$ cat src/rtl/quad_pkg.sv
// Shared definitions for the quadrature input conditioner.
package quad_pkg;

    typedef enum logic [0:0] {
        StIdle,
        StPend
    } chan_state_e;

    localparam int unsigned QUAD_SYNC_STAGES_DEF = 2;
    localparam int unsigned QUAD_FILT_W_DEF      = 8;
    localparam int unsigned QUAD_ERR_CNT_W       = 8;

endpackage

$ cat src/rtl/quad_filter_chan.sv
// One encoder channel: synchroniser, stability filter FSM and counter.
// `o` takes the synchronised level after filt_len+1 consecutive differing cycles;
// `upd` pulses for one cycle on the edge where `o` changes.
module quad_filter_chan
    import quad_pkg::*;
#(
    parameter int unsigned SYNC_STAGES = QUAD_SYNC_STAGES_DEF,
    parameter int unsigned FILT_W      = QUAD_FILT_W_DEF
) (
    input  logic              clk,
    input  logic              reset,
    input  logic              pin_raw,
    input  logic [FILT_W-1:0] filt_len,
    output logic              o,
    output logic              upd
);

    logic [SYNC_STAGES-1:0] sync_q;
    logic                   s;
    chan_state_e            state_q, state_d;
    logic [FILT_W-1:0]      cnt_q, cnt_d;
    logic                   o_q, o_d;
    logic                   upd_q, upd_d;

    assign s   = sync_q[SYNC_STAGES-1];
    assign o   = o_q;
    assign upd = upd_q;

    // Synchroniser chain, filter state and registered outputs.
    always_ff @(posedge clk) begin
        if (reset) begin
            sync_q  <= '0;
            state_q <= StIdle;
            cnt_q   <= '0;
            o_q     <= 1'b0;
            upd_q   <= 1'b0;
        end else begin
            sync_q  <= {sync_q[SYNC_STAGES-2:0], pin_raw};
            state_q <= state_d;
            cnt_q   <= cnt_d;
            o_q     <= o_d;
            upd_q   <= upd_d;
        end
    end

    // Stability filter next state; >= lets a shrinking filt_len commit at once.
    always_comb begin
        state_d = state_q;
        cnt_d   = cnt_q;
        o_d     = o_q;
        upd_d   = 1'b0;
        unique case (state_q)
            StIdle: begin
                if (s == o_q) begin
                    cnt_d = '0;
                end else if (filt_len == '0) begin
                    o_d   = s;
                    upd_d = 1'b1;
                end else begin
                    cnt_d   = FILT_W'(1);
                    state_d = StPend;
                end
            end
            StPend: begin
                if (s == o_q) begin
                    // Glitch shorter than the window: drop it.
                    cnt_d   = '0;
                    state_d = StIdle;
                end else if (cnt_q >= filt_len) begin
                    o_d     = s;
                    upd_d   = 1'b1;
                    cnt_d   = '0;
                    state_d = StIdle;
                end else begin
                    cnt_d = cnt_q + 1'b1;
                end
            end
        endcase
    end

endmodule

$ cat src/rtl/quad_filter.sv
// Quadrature input conditioner: two filtered channels, change strobe and
// illegal double-step detection. Macro QUAD_FILTER_ERR_EN compiles in the
// err_step / err_cnt logic; otherwise both outputs are tied to 0.
module quad_filter
    import quad_pkg::*;
#(
    parameter int unsigned SYNC_STAGES = QUAD_SYNC_STAGES_DEF,
    parameter int unsigned FILT_W      = QUAD_FILT_W_DEF
) (
    input  logic                      clk,
    input  logic                      reset,
    input  logic                      a_raw,
    input  logic                      b_raw,
    input  logic [FILT_W-1:0]         filt_len,
    output logic                      a,
    output logic                      b,
    output logic                      chg,
    output logic                      err_step,
    output logic [QUAD_ERR_CNT_W-1:0] err_cnt
);

    logic upd_a, upd_b;

    quad_filter_chan #(
        .SYNC_STAGES (SYNC_STAGES),
        .FILT_W      (FILT_W)
    ) u_chan_a (
        .clk      (clk),
        .reset    (reset),
        .pin_raw  (a_raw),
        .filt_len (filt_len),
        .o        (a),
        .upd      (upd_a)
    );

    quad_filter_chan #(
        .SYNC_STAGES (SYNC_STAGES),
        .FILT_W      (FILT_W)
    ) u_chan_b (
        .clk      (clk),
        .reset    (reset),
        .pin_raw  (b_raw),
        .filt_len (filt_len),
        .o        (b),
        .upd      (upd_b)
    );

    // upd_* are flops updated with a/b, so these strobes line up with the new levels.
    assign chg = upd_a | upd_b;

`ifdef QUAD_FILTER_ERR_EN
    logic [QUAD_ERR_CNT_W-1:0] err_cnt_q;

    assign err_step = upd_a & upd_b;
    assign err_cnt  = err_cnt_q;

    // Saturating count of double steps, one cycle behind err_step.
    always_ff @(posedge clk) begin
        if (reset) begin
            err_cnt_q <= '0;
        end else if (err_step && (err_cnt_q != '1)) begin
            err_cnt_q <= err_cnt_q + 1'b1;
        end
    end
`else
    assign err_step = 1'b0;
    assign err_cnt  = '0;
`endif

endmodule
$ cat config.mk
export PLATFORM = asap7
export DESIGN_NAME = quad_filter
export DESIGN_NICKNAME = d
export VERILOG_FILES = /design/src/rtl/quad_pkg.sv /design/src/rtl/quad_filter_chan.sv /design/src/rtl/quad_filter.sv
export SDC_FILE = /design/constraint.sdc
export NUM_CORES = 1
export LEC_CHECK = 0
export ABC_AREA = 1
export BUFFER_PORTS_ARGS = -buffer_cell BUFx2_ASAP7_75t_R
export CORE_MARGIN = 0.5
export CORE_UTILIZATION = 35
export CORNER = TC
export CTS_CLUSTER_SIZE = 12
export DETAILED_ROUTE_END_ITERATION = 10
export GPL_TIMING_DRIVEN = 1
export PLACE_DENSITY = 0.58
export RECOVER_POWER = 25
export REMOVE_ABC_BUFFERS = 1
export SLEW_MARGIN = 20
export SYNTH_ARGS = -nofsm -noshare
export SYNTH_HDL_FRONTEND = slang
export SYNTH_SLANG_ARGS = --single-unit
export TNS_END_PERCENT = 1
$ cat constraint.sdc
# times in ps, capacitances in fF
create_clock -name clk -period 305 [get_ports clk]
set_clock_uncertainty 15 [all_clocks]
set_input_delay 0 -clock clk [delete_from_list [all_inputs] [get_ports clk]]
set_output_delay 0 -clock clk [all_outputs]
set_load 0.5 [all_outputs]
==> flow_metrics.tcl, run 1 <==
set metrics [dict create \
    synth_cell_type_count 26 \
    whs_endpoint "u_chan_b.upd$_SDFF_PP0_" \
    wl_m3_um 195 \
    antenna_cells 0 \
    ys_seq_area_share_pct 27.84 \
    clk_pin_slew_ps 43 \
    fin_hold_ws_ps 0.003407 \
    slew_violations 0 \
    r2r_end "u_chan_a.cnt_q[7]$_SDFFE_PP0P_" \
    cp.required_ps 329 \
    drive_gt1_share_pct 23.17 \
    cts_tree "built" \
    core_area_um2 75.58 \
    gp_congestion 0.5143 \
    max-vdd-ir-drop_mv 1.697 \
    clk_latency_ps 51 \
    boundaryPins 24 \
    gr-usage-all-layers_pct 5.830 \
    setup-tns-final_ps 0 \
    use_m3_pct 10.89 \
    grt_setup_unrepaired "no" \
    start_util_pct 36.03 \
    crit_top_cell "NOR2x1" \
    ff2ff_path_depth 8 \
    critical_path_buf_inv_count 0 \
    yosys-top-cells-area "DFFHQNx1 (28%), NAND2x1 (12%), NOR2x1 (11%), AOI21x1 (8.1%), INVx1 (6.3%)" \
    path_cells "NOR2x1 > NAND3x1 > NOR2x1 > NAND2x1 > NOR2x1 > XOR2x2 > NAND2x1 > AOI21x1" \
    chipHeight_um 9.821 \
    grt_pass1_vias 1701 \
    die_area_um2 96.45 \
    yosysTopAreaCell "DFFHQNx1" \
    r2r-start "u_chan_a.cnt_q[1]$_SDFFE_PP0P_" \
    p_per_area_nw_per_um2 5392 \
    postCtsSetupRepairBufs 0 \
    grt_pass1_wl_um 736 \
    crit_path_end_kind "flop" \
    max_freq_mhz 3571 \
    min_path_cells 6 \
    cp.arrival_ps 304 \
    antenna_left 0 \
    top_usage_layer "M2" \
    p_leak_nw 24.91 \
    cp_top_family "simple AND/OR/NAND/NOR gates" \
    wirelength_um 427 \
    tightest_slew_ps 89.41 \
    post-route-min-period_ps 280.0 \
    r2r_slack_ps 25 \
    use_m2_pct 14.44 \
    area_delta_synth_final_pct 12.64 \
    grt-ovfl-total 0 \
    synth_warnings 1 \
    port_buffers 14 \
    syn_avg_cell_area_um2 0.1154 \
    fp.dieW_um 9.821 \
    num_rows 32 \
    via_count 1709 \
    cts-buffers-inserted 3 \
    status "finished clean" \
    holdCritStartpoint "filt_len[3]" \
    fin_crit_sh_pct 91.82 \
    grt.m4_usage_pct 1.210 \
    min-delay-path-class "input port to flop" \
    cts_buffer_depth 2 \
    first_pass_iters 4 \
    grt_max_degree 14 \
    root_buffer "BUFx2" \
    cp_slowest_cell "DFFHQNx1" \
    dp_hpwl_um 326.7 \
    wire_per_inst_um 1.322 \
    netlist_area_um2 27.24 \
    slew-limit-headroom_pct 72.06 \
    setup_viol 0 \
    critPathMaxFanout 5 \
    crit_type "flop to flop" \
    crit_path_start_kind "flop" \
    yosysTopAreaCellShare_pct 27.84 \
    wl_m4_um 20 \
    ctsHtreeMaxLevel 1 \
    drtIter0Drc 15 \
    drc_errors 0 \
    maxCapViolCount 0 \
    viasPerCell 5.291 \
    cts_num_sinks 26 \
    final_nets 273 \
    m2_length_um 200 \
    crit_path_max_incr_delay_ps 83 \
    synth_seq_cells 26 \
    hold_viol 0 \
    syn_inst 236 \
]
worst min-delay path, stage by stage:
cell and delay [ps]:
BUFx2 20, NOR2x1 13, AOI21x1 10, OAI21x1 13
AOI21x1 18, NOR2x1 11
cell type report:
type	instances	area, um2
flip-flops and latches	26	7.582
repair buffers	26	1.910
inverters	41	1.823
fillers	427	44.91
well taps	64	1.866
multi-input cells	154	16.88
tie cells	9	0.3937
clock buffers	3	0.2187
where the power goes:
part / total [mW] / internal [mW] / switching (mW)
clock network: 0.0398 / 0.0104 / 0.0295
registers: 0.102 / 0.101 / 0.000931
logic: 0.0237 / 0.00952 / 0.0141
kinds of logic after synthesis:
group	count (synthesis)	share of synthesized area, %
xor gates and xnor gates	13	7.762
AOI/OAI and AO/OA	38	15.90
buffers and inverters	55	10.49
DFF	26	27.84
and+or+nand+nor	101	36.88
other	1	0.1606
adders and majority gates	2	0.9636
cells in the final DEF (no fill, tap or decap):
master / n
OR4x1: 2
OAI22x1: 1
NAND2x1: 38
AND2x2: 7
INVx1: 39
AOI21x1: 19
OA21x2: 3
DFFHQNx1: 26
MAJx2: 2
INVx2: 2
XNOR2x2: 2
AND4x1: 1
BUFx2: 28
XOR2x1: 2
BUFx3: 1
NAND3x1: 5
OAI21x1: 8
NAND2x2: 2
NOR3x2: 1
NOR2x2: 3
NOR3x1: 6
AOI22x1: 2
NOR2x1: 33
AO21x1: 5
XOR2x2: 9
AND3x1: 3
TIELOx1: 9
synthesized netlist by cell type:
| master | count |
|---|---|
| OR4x1 | 2 |
| NAND3x1 | 5 |
| AND2x2 | 7 |
| AND3x1 | 3 |
| BUFx3 | 1 |
| DFFHQNx1 | 26 |
| INVx2 | 2 |
| BUFx2 | 13 |
| XNOR2x2 | 2 |
| AND4x1 | 1 |
| INVx1 | 39 |
| NOR2x2 | 3 |
| OA21x2 | 3 |
| XOR2x2 | 9 |
| OAI21x1 | 8 |
| NAND2x2 | 2 |
| NAND2x1 | 38 |
| MAJx2 | 2 |
| TIELOx1 | 1 |
| AO21x1 | 5 |
| XOR2x1 | 2 |
| NOR2x1 | 33 |
| AOI22x1 | 2 |
| OAI22x1 | 1 |
| AOI21x1 | 19 |
| NOR3x1 | 7 |
metal layers:
layer / share of wire (%) / vias to the layer above
M1: - / 750
M2: 47 / 898
M3: 46 / 47
M4: 4.7 / 14
M5: 2.3 / 0
M6: 0 / 0
M7: 0 / -
sequential cells by signal, indices dropped and copies added (netlist names), 2 cells and up:
register	cells
u_chan_a.cnt_q	8
u_chan_a.sync_q	2
u_chan_b.cnt_q	8
u_chan_b.sync_q	2
through the flow:
step / area [um2] / cells / utilization (%) / total power [mW] / setup WS (ps)
6_report: 30.68 / 323 / 40.59 / 0.1654 / 24.96
5_1_grt: 30.68 / 323 / 40.59 / 0.1706 / 13.02
4_1_cts: 30.55 / 323 / 40.41 / 0.1672 / 12.19
3_5_place_dp: 29.52 / 309 / 39.06 / 0.1278 / 15.70
3_3_place_gp: 29.52 / 309 / 39.06 / 0.1277 / 17.57
2_1_floorplan: 26.55 / 230 / - / 0.1197 / 28.68
worst max path at each step:
stage                     slack (ps)  depth (start not counted)                              to                      startpoint
after CTS                         12                          8  u_chan_a.cnt_q[1]$_SDFFE_PP0P_  u_chan_a.cnt_q[6]$_SDFFE_PP0P_
after detailed placement          16                          8  u_chan_a.cnt_q[3]$_SDFFE_PP0P_  u_chan_a.cnt_q[6]$_SDFFE_PP0P_
final                             25                          8  u_chan_a.cnt_q[7]$_SDFFE_PP0P_  u_chan_a.cnt_q[1]$_SDFFE_PP0P_
after floorplan                   29                          8  u_chan_a.cnt_q[1]$_SDFFE_PP0P_  u_chan_a.cnt_q[6]$_SDFFE_PP0P_
after global placement            18                          8  u_chan_a.cnt_q[2]$_SDFFE_PP0P_  u_chan_a.cnt_q[6]$_SDFFE_PP0P_
after global routing              13                          8  u_chan_a.cnt_q[7]$_SDFFE_PP0P_  u_chan_a.cnt_q[1]$_SDFFE_PP0P_
timing repair:
action                                 in CTS  in global routing
endpoints found under the hold margin      18                  0
gates resized for setup                     0                  1
setup endpoints to repair                   0                  2
hold buffers                               11                  0
No activity file was read; power rests on OpenSTA's default activity.
==> run 2: changes to the inputs <==
--- a/config.mk
+++ b/config.mk
@@ -16,8 +16,11 @@
 export PLACE_DENSITY = 0.58
 export RECOVER_POWER = 25
 export REMOVE_ABC_BUFFERS = 1
+export SKIP_CTS_REPAIR_TIMING = 1
 export SLEW_MARGIN = 20
 export SYNTH_ARGS = -nofsm -noshare
 export SYNTH_HDL_FRONTEND = slang
+export SYNTH_HIERARCHICAL = 1
+export SYNTH_MINIMUM_KEEP_SIZE = 0
 export SYNTH_SLANG_ARGS = --single-unit
 export TNS_END_PERCENT = 1
==> run 2 against run 1 <==
Worst hold slack improved by 2.2 ps. Global-route usage fell by 0.11 points. Power rose by 2.4%. Die area rose by 7.6%. Non-clock buffer count rose by 4. Via count up 7.4%. Area after synthesis up 8.5%. Largest cell class unchanged.
==> flow_metrics.tcl, run 2 <==
set metrics [dict create \
    r2r_slack_ps 29 \
    clk_latency_ps 50 \
    dp_hpwl_um 355.6 \
    antenna_cells 0 \
    yosys-top-cells-area "DFFHQNx1 (26%), NOR2x1 (14%), NAND2x1 (10%), AOI21x1 (7.9%), XOR2x2 (5.4%)" \
    ff2ff_path_depth 8 \
    num_rows 33 \
    viasPerCell 5.381 \
    cp_slowest_cell "DFFHQNx1" \
    yosysTopAreaCellShare_pct 25.67 \
    switchingPower_mw 0.04621 \
    final_cell_mix "NOR2x1 (48), NAND2x1 (34), INVx1 (31), BUFx2 (31), DFFHQNx1 (26)" \
    final_common_cell "NOR2x1" \
    reg_top3 "u_chan_a/cnt_q x8, u_chan_b/cnt_q x8" \
    cp.required_ps 328 \
    max_freq_mhz 3628 \
    wirelength_um 437 \
    p_comb_share_pct 16.8 \
    syn_inst 249 \
    antenna_left 0 \
    p_per_area_nw_per_um2 5155 \
    synth.most_common_cell "NOR2x1" \
    core_area_um2 81.31 \
    wire_per_inst_um 1.282 \
    grt_pass1_wl_um 743 \
    cp_top_family "simple AND/OR/NAND/NOR gates" \
    fin_crit_sh_pct 90.38 \
    dpl.cell_count 325 \
    whs_endpoint "u_chan_a/o$_SDFFE_PP0P_" \
    boundaryPins 24 \
    fin_hold_ws_ps 2.230 \
    final_nets 289 \
    drtIter0Drc 34 \
    die_area_um2 103.8 \
    via_count 1835 \
    area_delta_synth_final_pct 11.20 \
    grt_setup_unrepaired "no" \
    synth_cell_type_count 20 \
    grt_max_degree 14 \
    ctsHtreeMaxLevel 1 \
    cts_buffer_depth 2 \
    p_clk_share_pct 23.0 \
    critical_path_buf_inv_count 1 \
    crit_type "flop to flop" \
    ys_seq_area_share_pct 25.67 \
    holdCritStartpoint "filt_len[3]" \
    post-route-min-period_ps 275.6 \
    critPathMaxFanout 6 \
    start_util_pct 36.33 \
    crit_top_cell "NOR2x2" \
    gr-usage-all-layers_pct 5.722 \
    crit_path_max_incr_delay_ps 79 \
    crit_path_end_kind "flop" \
    path_cells "XOR2x2 > NAND2x1 > NOR2x1 > INVx1 > OAI21x1 > NOR2x2 > NOR2x2 > NOR3x1" \
    cts-buffers-inserted 3 \
    chipHeight_um 10.19 \
    clk_pin_slew_ps 42 \
    grt-ovfl-total 0 \
    ys_async_sr_fraction_pct 0 \
    cts_tree "built" \
    maxCapViolCount 0 \
    status "finished clean" \
    r2r-start "u_chan_b/cnt_q[7]$_SDFFE_PP0P_" \
    slew_violations 0 \
    grt_pass1_vias 1735 \
    crit_path_start_kind "flop" \
    syn_avg_cell_area_um2 0.1186 \
    setup_ws_ps 29.35 \
    tightest_slew_ps 91.65 \
    synth_warnings 34 \
    max-vdd-ir-drop_mv 1.480 \
    sw_frac_of_total_pct 27.29 \
    synth-main-ff-cell "DFFHQNx1" \
    min_path_cells 6 \
    hold_viol 0 \
    cts_num_sinks 26 \
    pre_cts_ws_ps 30.47 \
    power.internal_mw 0.1231 \
    synth_seq_cells 26 \
    gp_congestion 0.5144 \
    yosysTopAreaCell "DFFHQNx1" \
    root_buffer "BUFx2" \
    netlist_area_um2 29.54 \
    first_pass_iters 2 \
    fp.dieW_um 10.19 \
    setup-tns-final_ps 0 \
    synth_commonest_cells "NOR2x1 (48), NAND2x1 (34), INVx1 (30)" \
    min-delay-path-class "input port to flop" \
    cp.arrival_ps 299 \
    drc_errors 0 \
    p_seq_share_pct 60.2 \
    port_buffers 14 \
    drive_gt1_share_pct 26.55 \
    setup_viol 0 \
    slew-limit-headroom_pct 71.36 \
    final_cells 341 \
    p_leak_nw 25.93 \
    r2r_end "u_chan_b/cnt_q[1]$_SDFFE_PP0P_" \
]
==> run 2: cell count changes after synthesis, sizes merged, moves of 3 or more <==
cell and change:
XNOR2 +6, OAI21 +4, NOR2 +20, NAND2 -3, OA21 +3, AO21 +3, INV -7, AND2 -5
==> run 2: worst max-delay path by stage <==
stage          depth (start not counted)                             end                           start
2_1_floorplan                          8  u_chan_a/cnt_q[1]$_SDFFE_PP0P_  u_chan_a/cnt_q[5]$_SDFFE_PP0P_
3_3_place_gp                           8  u_chan_a/cnt_q[1]$_SDFFE_PP0P_  u_chan_a/cnt_q[7]$_SDFFE_PP0P_
3_5_place_dp                           8  u_chan_b/cnt_q[1]$_SDFFE_PP0P_  u_chan_b/cnt_q[7]$_SDFFE_PP0P_
4_1_cts                                8  u_chan_b/cnt_q[1]$_SDFFE_PP0P_  u_chan_b/cnt_q[7]$_SDFFE_PP0P_
5_1_grt                                8  u_chan_a/cnt_q[1]$_SDFFE_PP0P_  u_chan_a/cnt_q[7]$_SDFFE_PP0P_
6_report                               8  u_chan_b/cnt_q[1]$_SDFFE_PP0P_  u_chan_b/cnt_q[7]$_SDFFE_PP0P_
==> run 2: layout make-up <==
cell class	instances	area, um2
Clock buffer	3	0.2187
Fill cell	467	48.46
Inverter	34	1.531
Multi-Input combinational cell	173	18.98
Sequential cell	26	7.582
Tap cell	66	1.925
Tie cell	9	0.3937
Timing Repair Buffer	30	2.216
==> run 2: worst min-delay path, delay by kind of cell <==
kind	cells	cell delay [ps]
simple gates	1	17
buf+inv	1	22
compound gates	4	48
==> run 2: kinds of logic (layout without fill, tap and decap cells) <==
| family | Yosys count | after routing | share of synthesized area (%) |
|---|---|---|---|
| other | 1 | 9 | 0.1481 |
| xor gates and xnor gates | 18 | 18 | 9.773 |
| buffers and inverters | 49 | 67 | 9.921 |
| DFF | 26 | 26 | 25.67 |
| and+or+nand+nor | 109 | 109 | 37.41 |
| AOI/OAI and AO/OA | 46 | 46 | 17.08 |
==> run 2: metal layers <==
metal	wire length, um	GRT usage, %	part of all wire [%]	vias to the layer above
M1	-	-	-	800
M2	216	14.67	49	965
M3	193	10.45	44	56
M4	17	0.9289	3.9	14
M5	10	1.843	2.3	0
M6	0	0	0	0
M7	0	0	0	-
==> run 2: per-stage QoR <==
step                util (%)  instance area (um2)  total power [mW]
global route           40.40                32.85            0.1751
detailed placement     39.00                31.71            0.1328
floorplan                  -                28.50            0.1228
global placement       39.00                31.71            0.1327
finish                 40.40                32.85            0.1693
CTS                    39.27                31.93            0.1687
==> run 2: power groups by stage <==
stage | logic (mW) | clock network (mW) | registers (mW)
2_1_floorplan | 0.0163 | 0 | 0.107
3_3_place_gp | 0.0260 | 0 | 0.107
3_5_place_dp | 0.0261 | 0 | 0.107
4_1_cts | 0.0262 | 0.0405 | 0.102
5_1_grt | 0.0302 | 0.0429 | 0.102
6_report | 0.0285 | 0.0389 | 0.102
==> run 3: changes to the inputs <==
--- a/config.mk
+++ b/config.mk
@@ -10,6 +10,7 @@
 export CORE_MARGIN = 0.5
 export CORE_UTILIZATION = 35
 export CORNER = TC
+export CTS_BUF_LIST = BUFx8_ASAP7_75t_R
 export CTS_CLUSTER_SIZE = 12
 export DETAILED_ROUTE_END_ITERATION = 10
 export GPL_TIMING_DRIVEN = 1
==> constraint.sdc (replaced) <==
# times in ps, capacitances in fF
create_clock -name clk -period 305 [get_ports clk]
set_clock_uncertainty 15 [all_clocks]
set_input_delay 0 -clock clk [delete_from_list [all_inputs] [get_ports clk]]
set_output_delay 0 -clock clk [all_outputs]
set_load 1 [all_outputs]
==> run 3 against run 2 <==
Power rose by 15%. Largest power group unchanged. Worst hold slack improved by 3.9 ps. Critical path type unchanged. Flip-flop and latch count did not move.
==> flow_metrics.tcl, run 3 (same netlist as run 2, synthesis figures left out) <==
set metrics [dict create \
    grt_pass1_vias 1735 \
    antenna_cells 0 \
    status "finished clean" \
    boundaryPins 24 \
    area_delta_synth_final_pct 11.50 \
    max_freq_mhz 3688 \
    gp_congestion 0.5144 \
    final_cell_mix "NOR2x1 (48), NAND2x1 (34), INVx1 (31)" \
    reg_top3 "u_chan_a/cnt_q x8, u_chan_b/cnt_q x8" \
    via_count 1792 \
    cts_buffer_depth 2 \
    final_area_um2 32.94 \
    crit_type "flop to flop" \
    maxCapViolCount 0 \
    drtIter0Drc 20 \
    final_util_pct 40.51 \
    fin_hold_ws_ps 6.166 \
    setup-tns-final_ps 0 \
    num_rows 33 \
    grt_max_degree 14 \
    final_common_cell "NOR2x1" \
    start_util_pct 36.33 \
    r2r-start "u_chan_a/cnt_q[6]$_SDFFE_PP0P_" \
    cp.arrival_ps 296 \
    slew_violations 0 \
    clk_latency_ps 46 \
    fin_crit_sh_pct 88.89 \
    drive_gt1_share_pct 25.74 \
    final_nets 286 \
    post-route-min-period_ps 271.1 \
    viasPerCell 5.302 \
    max-vdd-ir-drop_mv 1.853 \
    drc_errors 0 \
    crit_path_start_kind "flop" \
    final_cells 338 \
    chipHeight_um 10.19 \
    hold_viol 0 \
    p_leak_nw 26.24 \
    seq_area_um2 7.582 \
    p_per_area_nw_per_um2 5913 \
    die_area_um2 103.8 \
    clk_pin_slew_ps 18 \
    crit_path_end_kind "flop" \
    pre_cts_ws_ps 30.47 \
    cts_tree "built" \
    multi_input_comb_area_um2 18.98 \
    ctsHtreeMaxLevel 1 \
    setup_viol 0 \
    wire_per_inst_um 1.275 \
    grt-ovfl-total 0 \
    root_buffer "BUFx8" \
    first_pass_iters 2 \
    worstSetupStartpoint "u_chan_a/cnt_q[6]$_SDFFE_PP0P_" \
    grt_setup_unrepaired "no" \
    cts-buffers-inserted 3 \
    gr-usage-all-layers_pct 5.701 \
    dpl.cell_count 325 \
    critPathMaxFanout 6 \
    grt_pass1_wl_um 743 \
    cp.required_ps 330 \
    dp_hpwl_um 355.6 \
    port_buffers 14 \
    fp.dieW_um 10.19 \
    power_mw 0.1948 \
    antenna_left 0 \
    min-delay-path-class "input port to flop" \
    cts_num_sinks 26 \
    wirelength_um 431 \
    setup_ws_ps 33.89 \
    core_area_um2 81.31 \
    tightest_slew_ps 90.01 \
    placed_area_um2 31.71 \
    holdCritStartpoint "reset" \
    slew-limit-headroom_pct 71.87 \
    nFillCells 466 \
]
-- run 3: path summary, 6_finish.rpt --
kind                            depth (start not counted)                        endpoint  slack (ps)
worst min-delay path                                    5   u_chan_b/sync_q[1]$_SDFF_PP0_           6
worst max-delay path                                    8  u_chan_a/cnt_q[1]$_SDFFE_PP0P_          34
worst min register to register                          1   u_chan_b/sync_q[1]$_SDFF_PP0_          34
worst max register to register                          8  u_chan_a/cnt_q[1]$_SDFFE_PP0P_          34
-- run 3: area by class of cell --
cell class	count	share of cell area [%]
tap	66	5.843
multi-input combinational	173	57.64
inverter	34	4.648
clock buffer	3	1.594
tie	9	1.195
sequential	26	23.02
timing repair buffer	27	6.065
-- run 3: report_power, final --
part / switching (mW) / internal, mW
Clock: 0.0299 / 0.0338
Combinational: 0.0168 / 0.0113
Sequential: 0.000962 / 0.102
Total: 0.0477 / 0.147
-- run 3: critical path: stages (launching register included) --
cell      delay, ps
DFFHQNx1         73
XOR2x2           43
NAND2x1          10
NOR2x1           17
INVx1            13
OAI21x1          23
NOR2x2           24
NOR2x2           28
NOR3x1           17
-- run 3: metal layers --
layer	vias up	GRT usage, %	wire length (um)
M3	53	10.45	187
M1	794	-	-
M2	932	14.67	217
M5	0	1.718	10
M7	-	0	0
M4	13	0.9289	16
M6	0	0	0
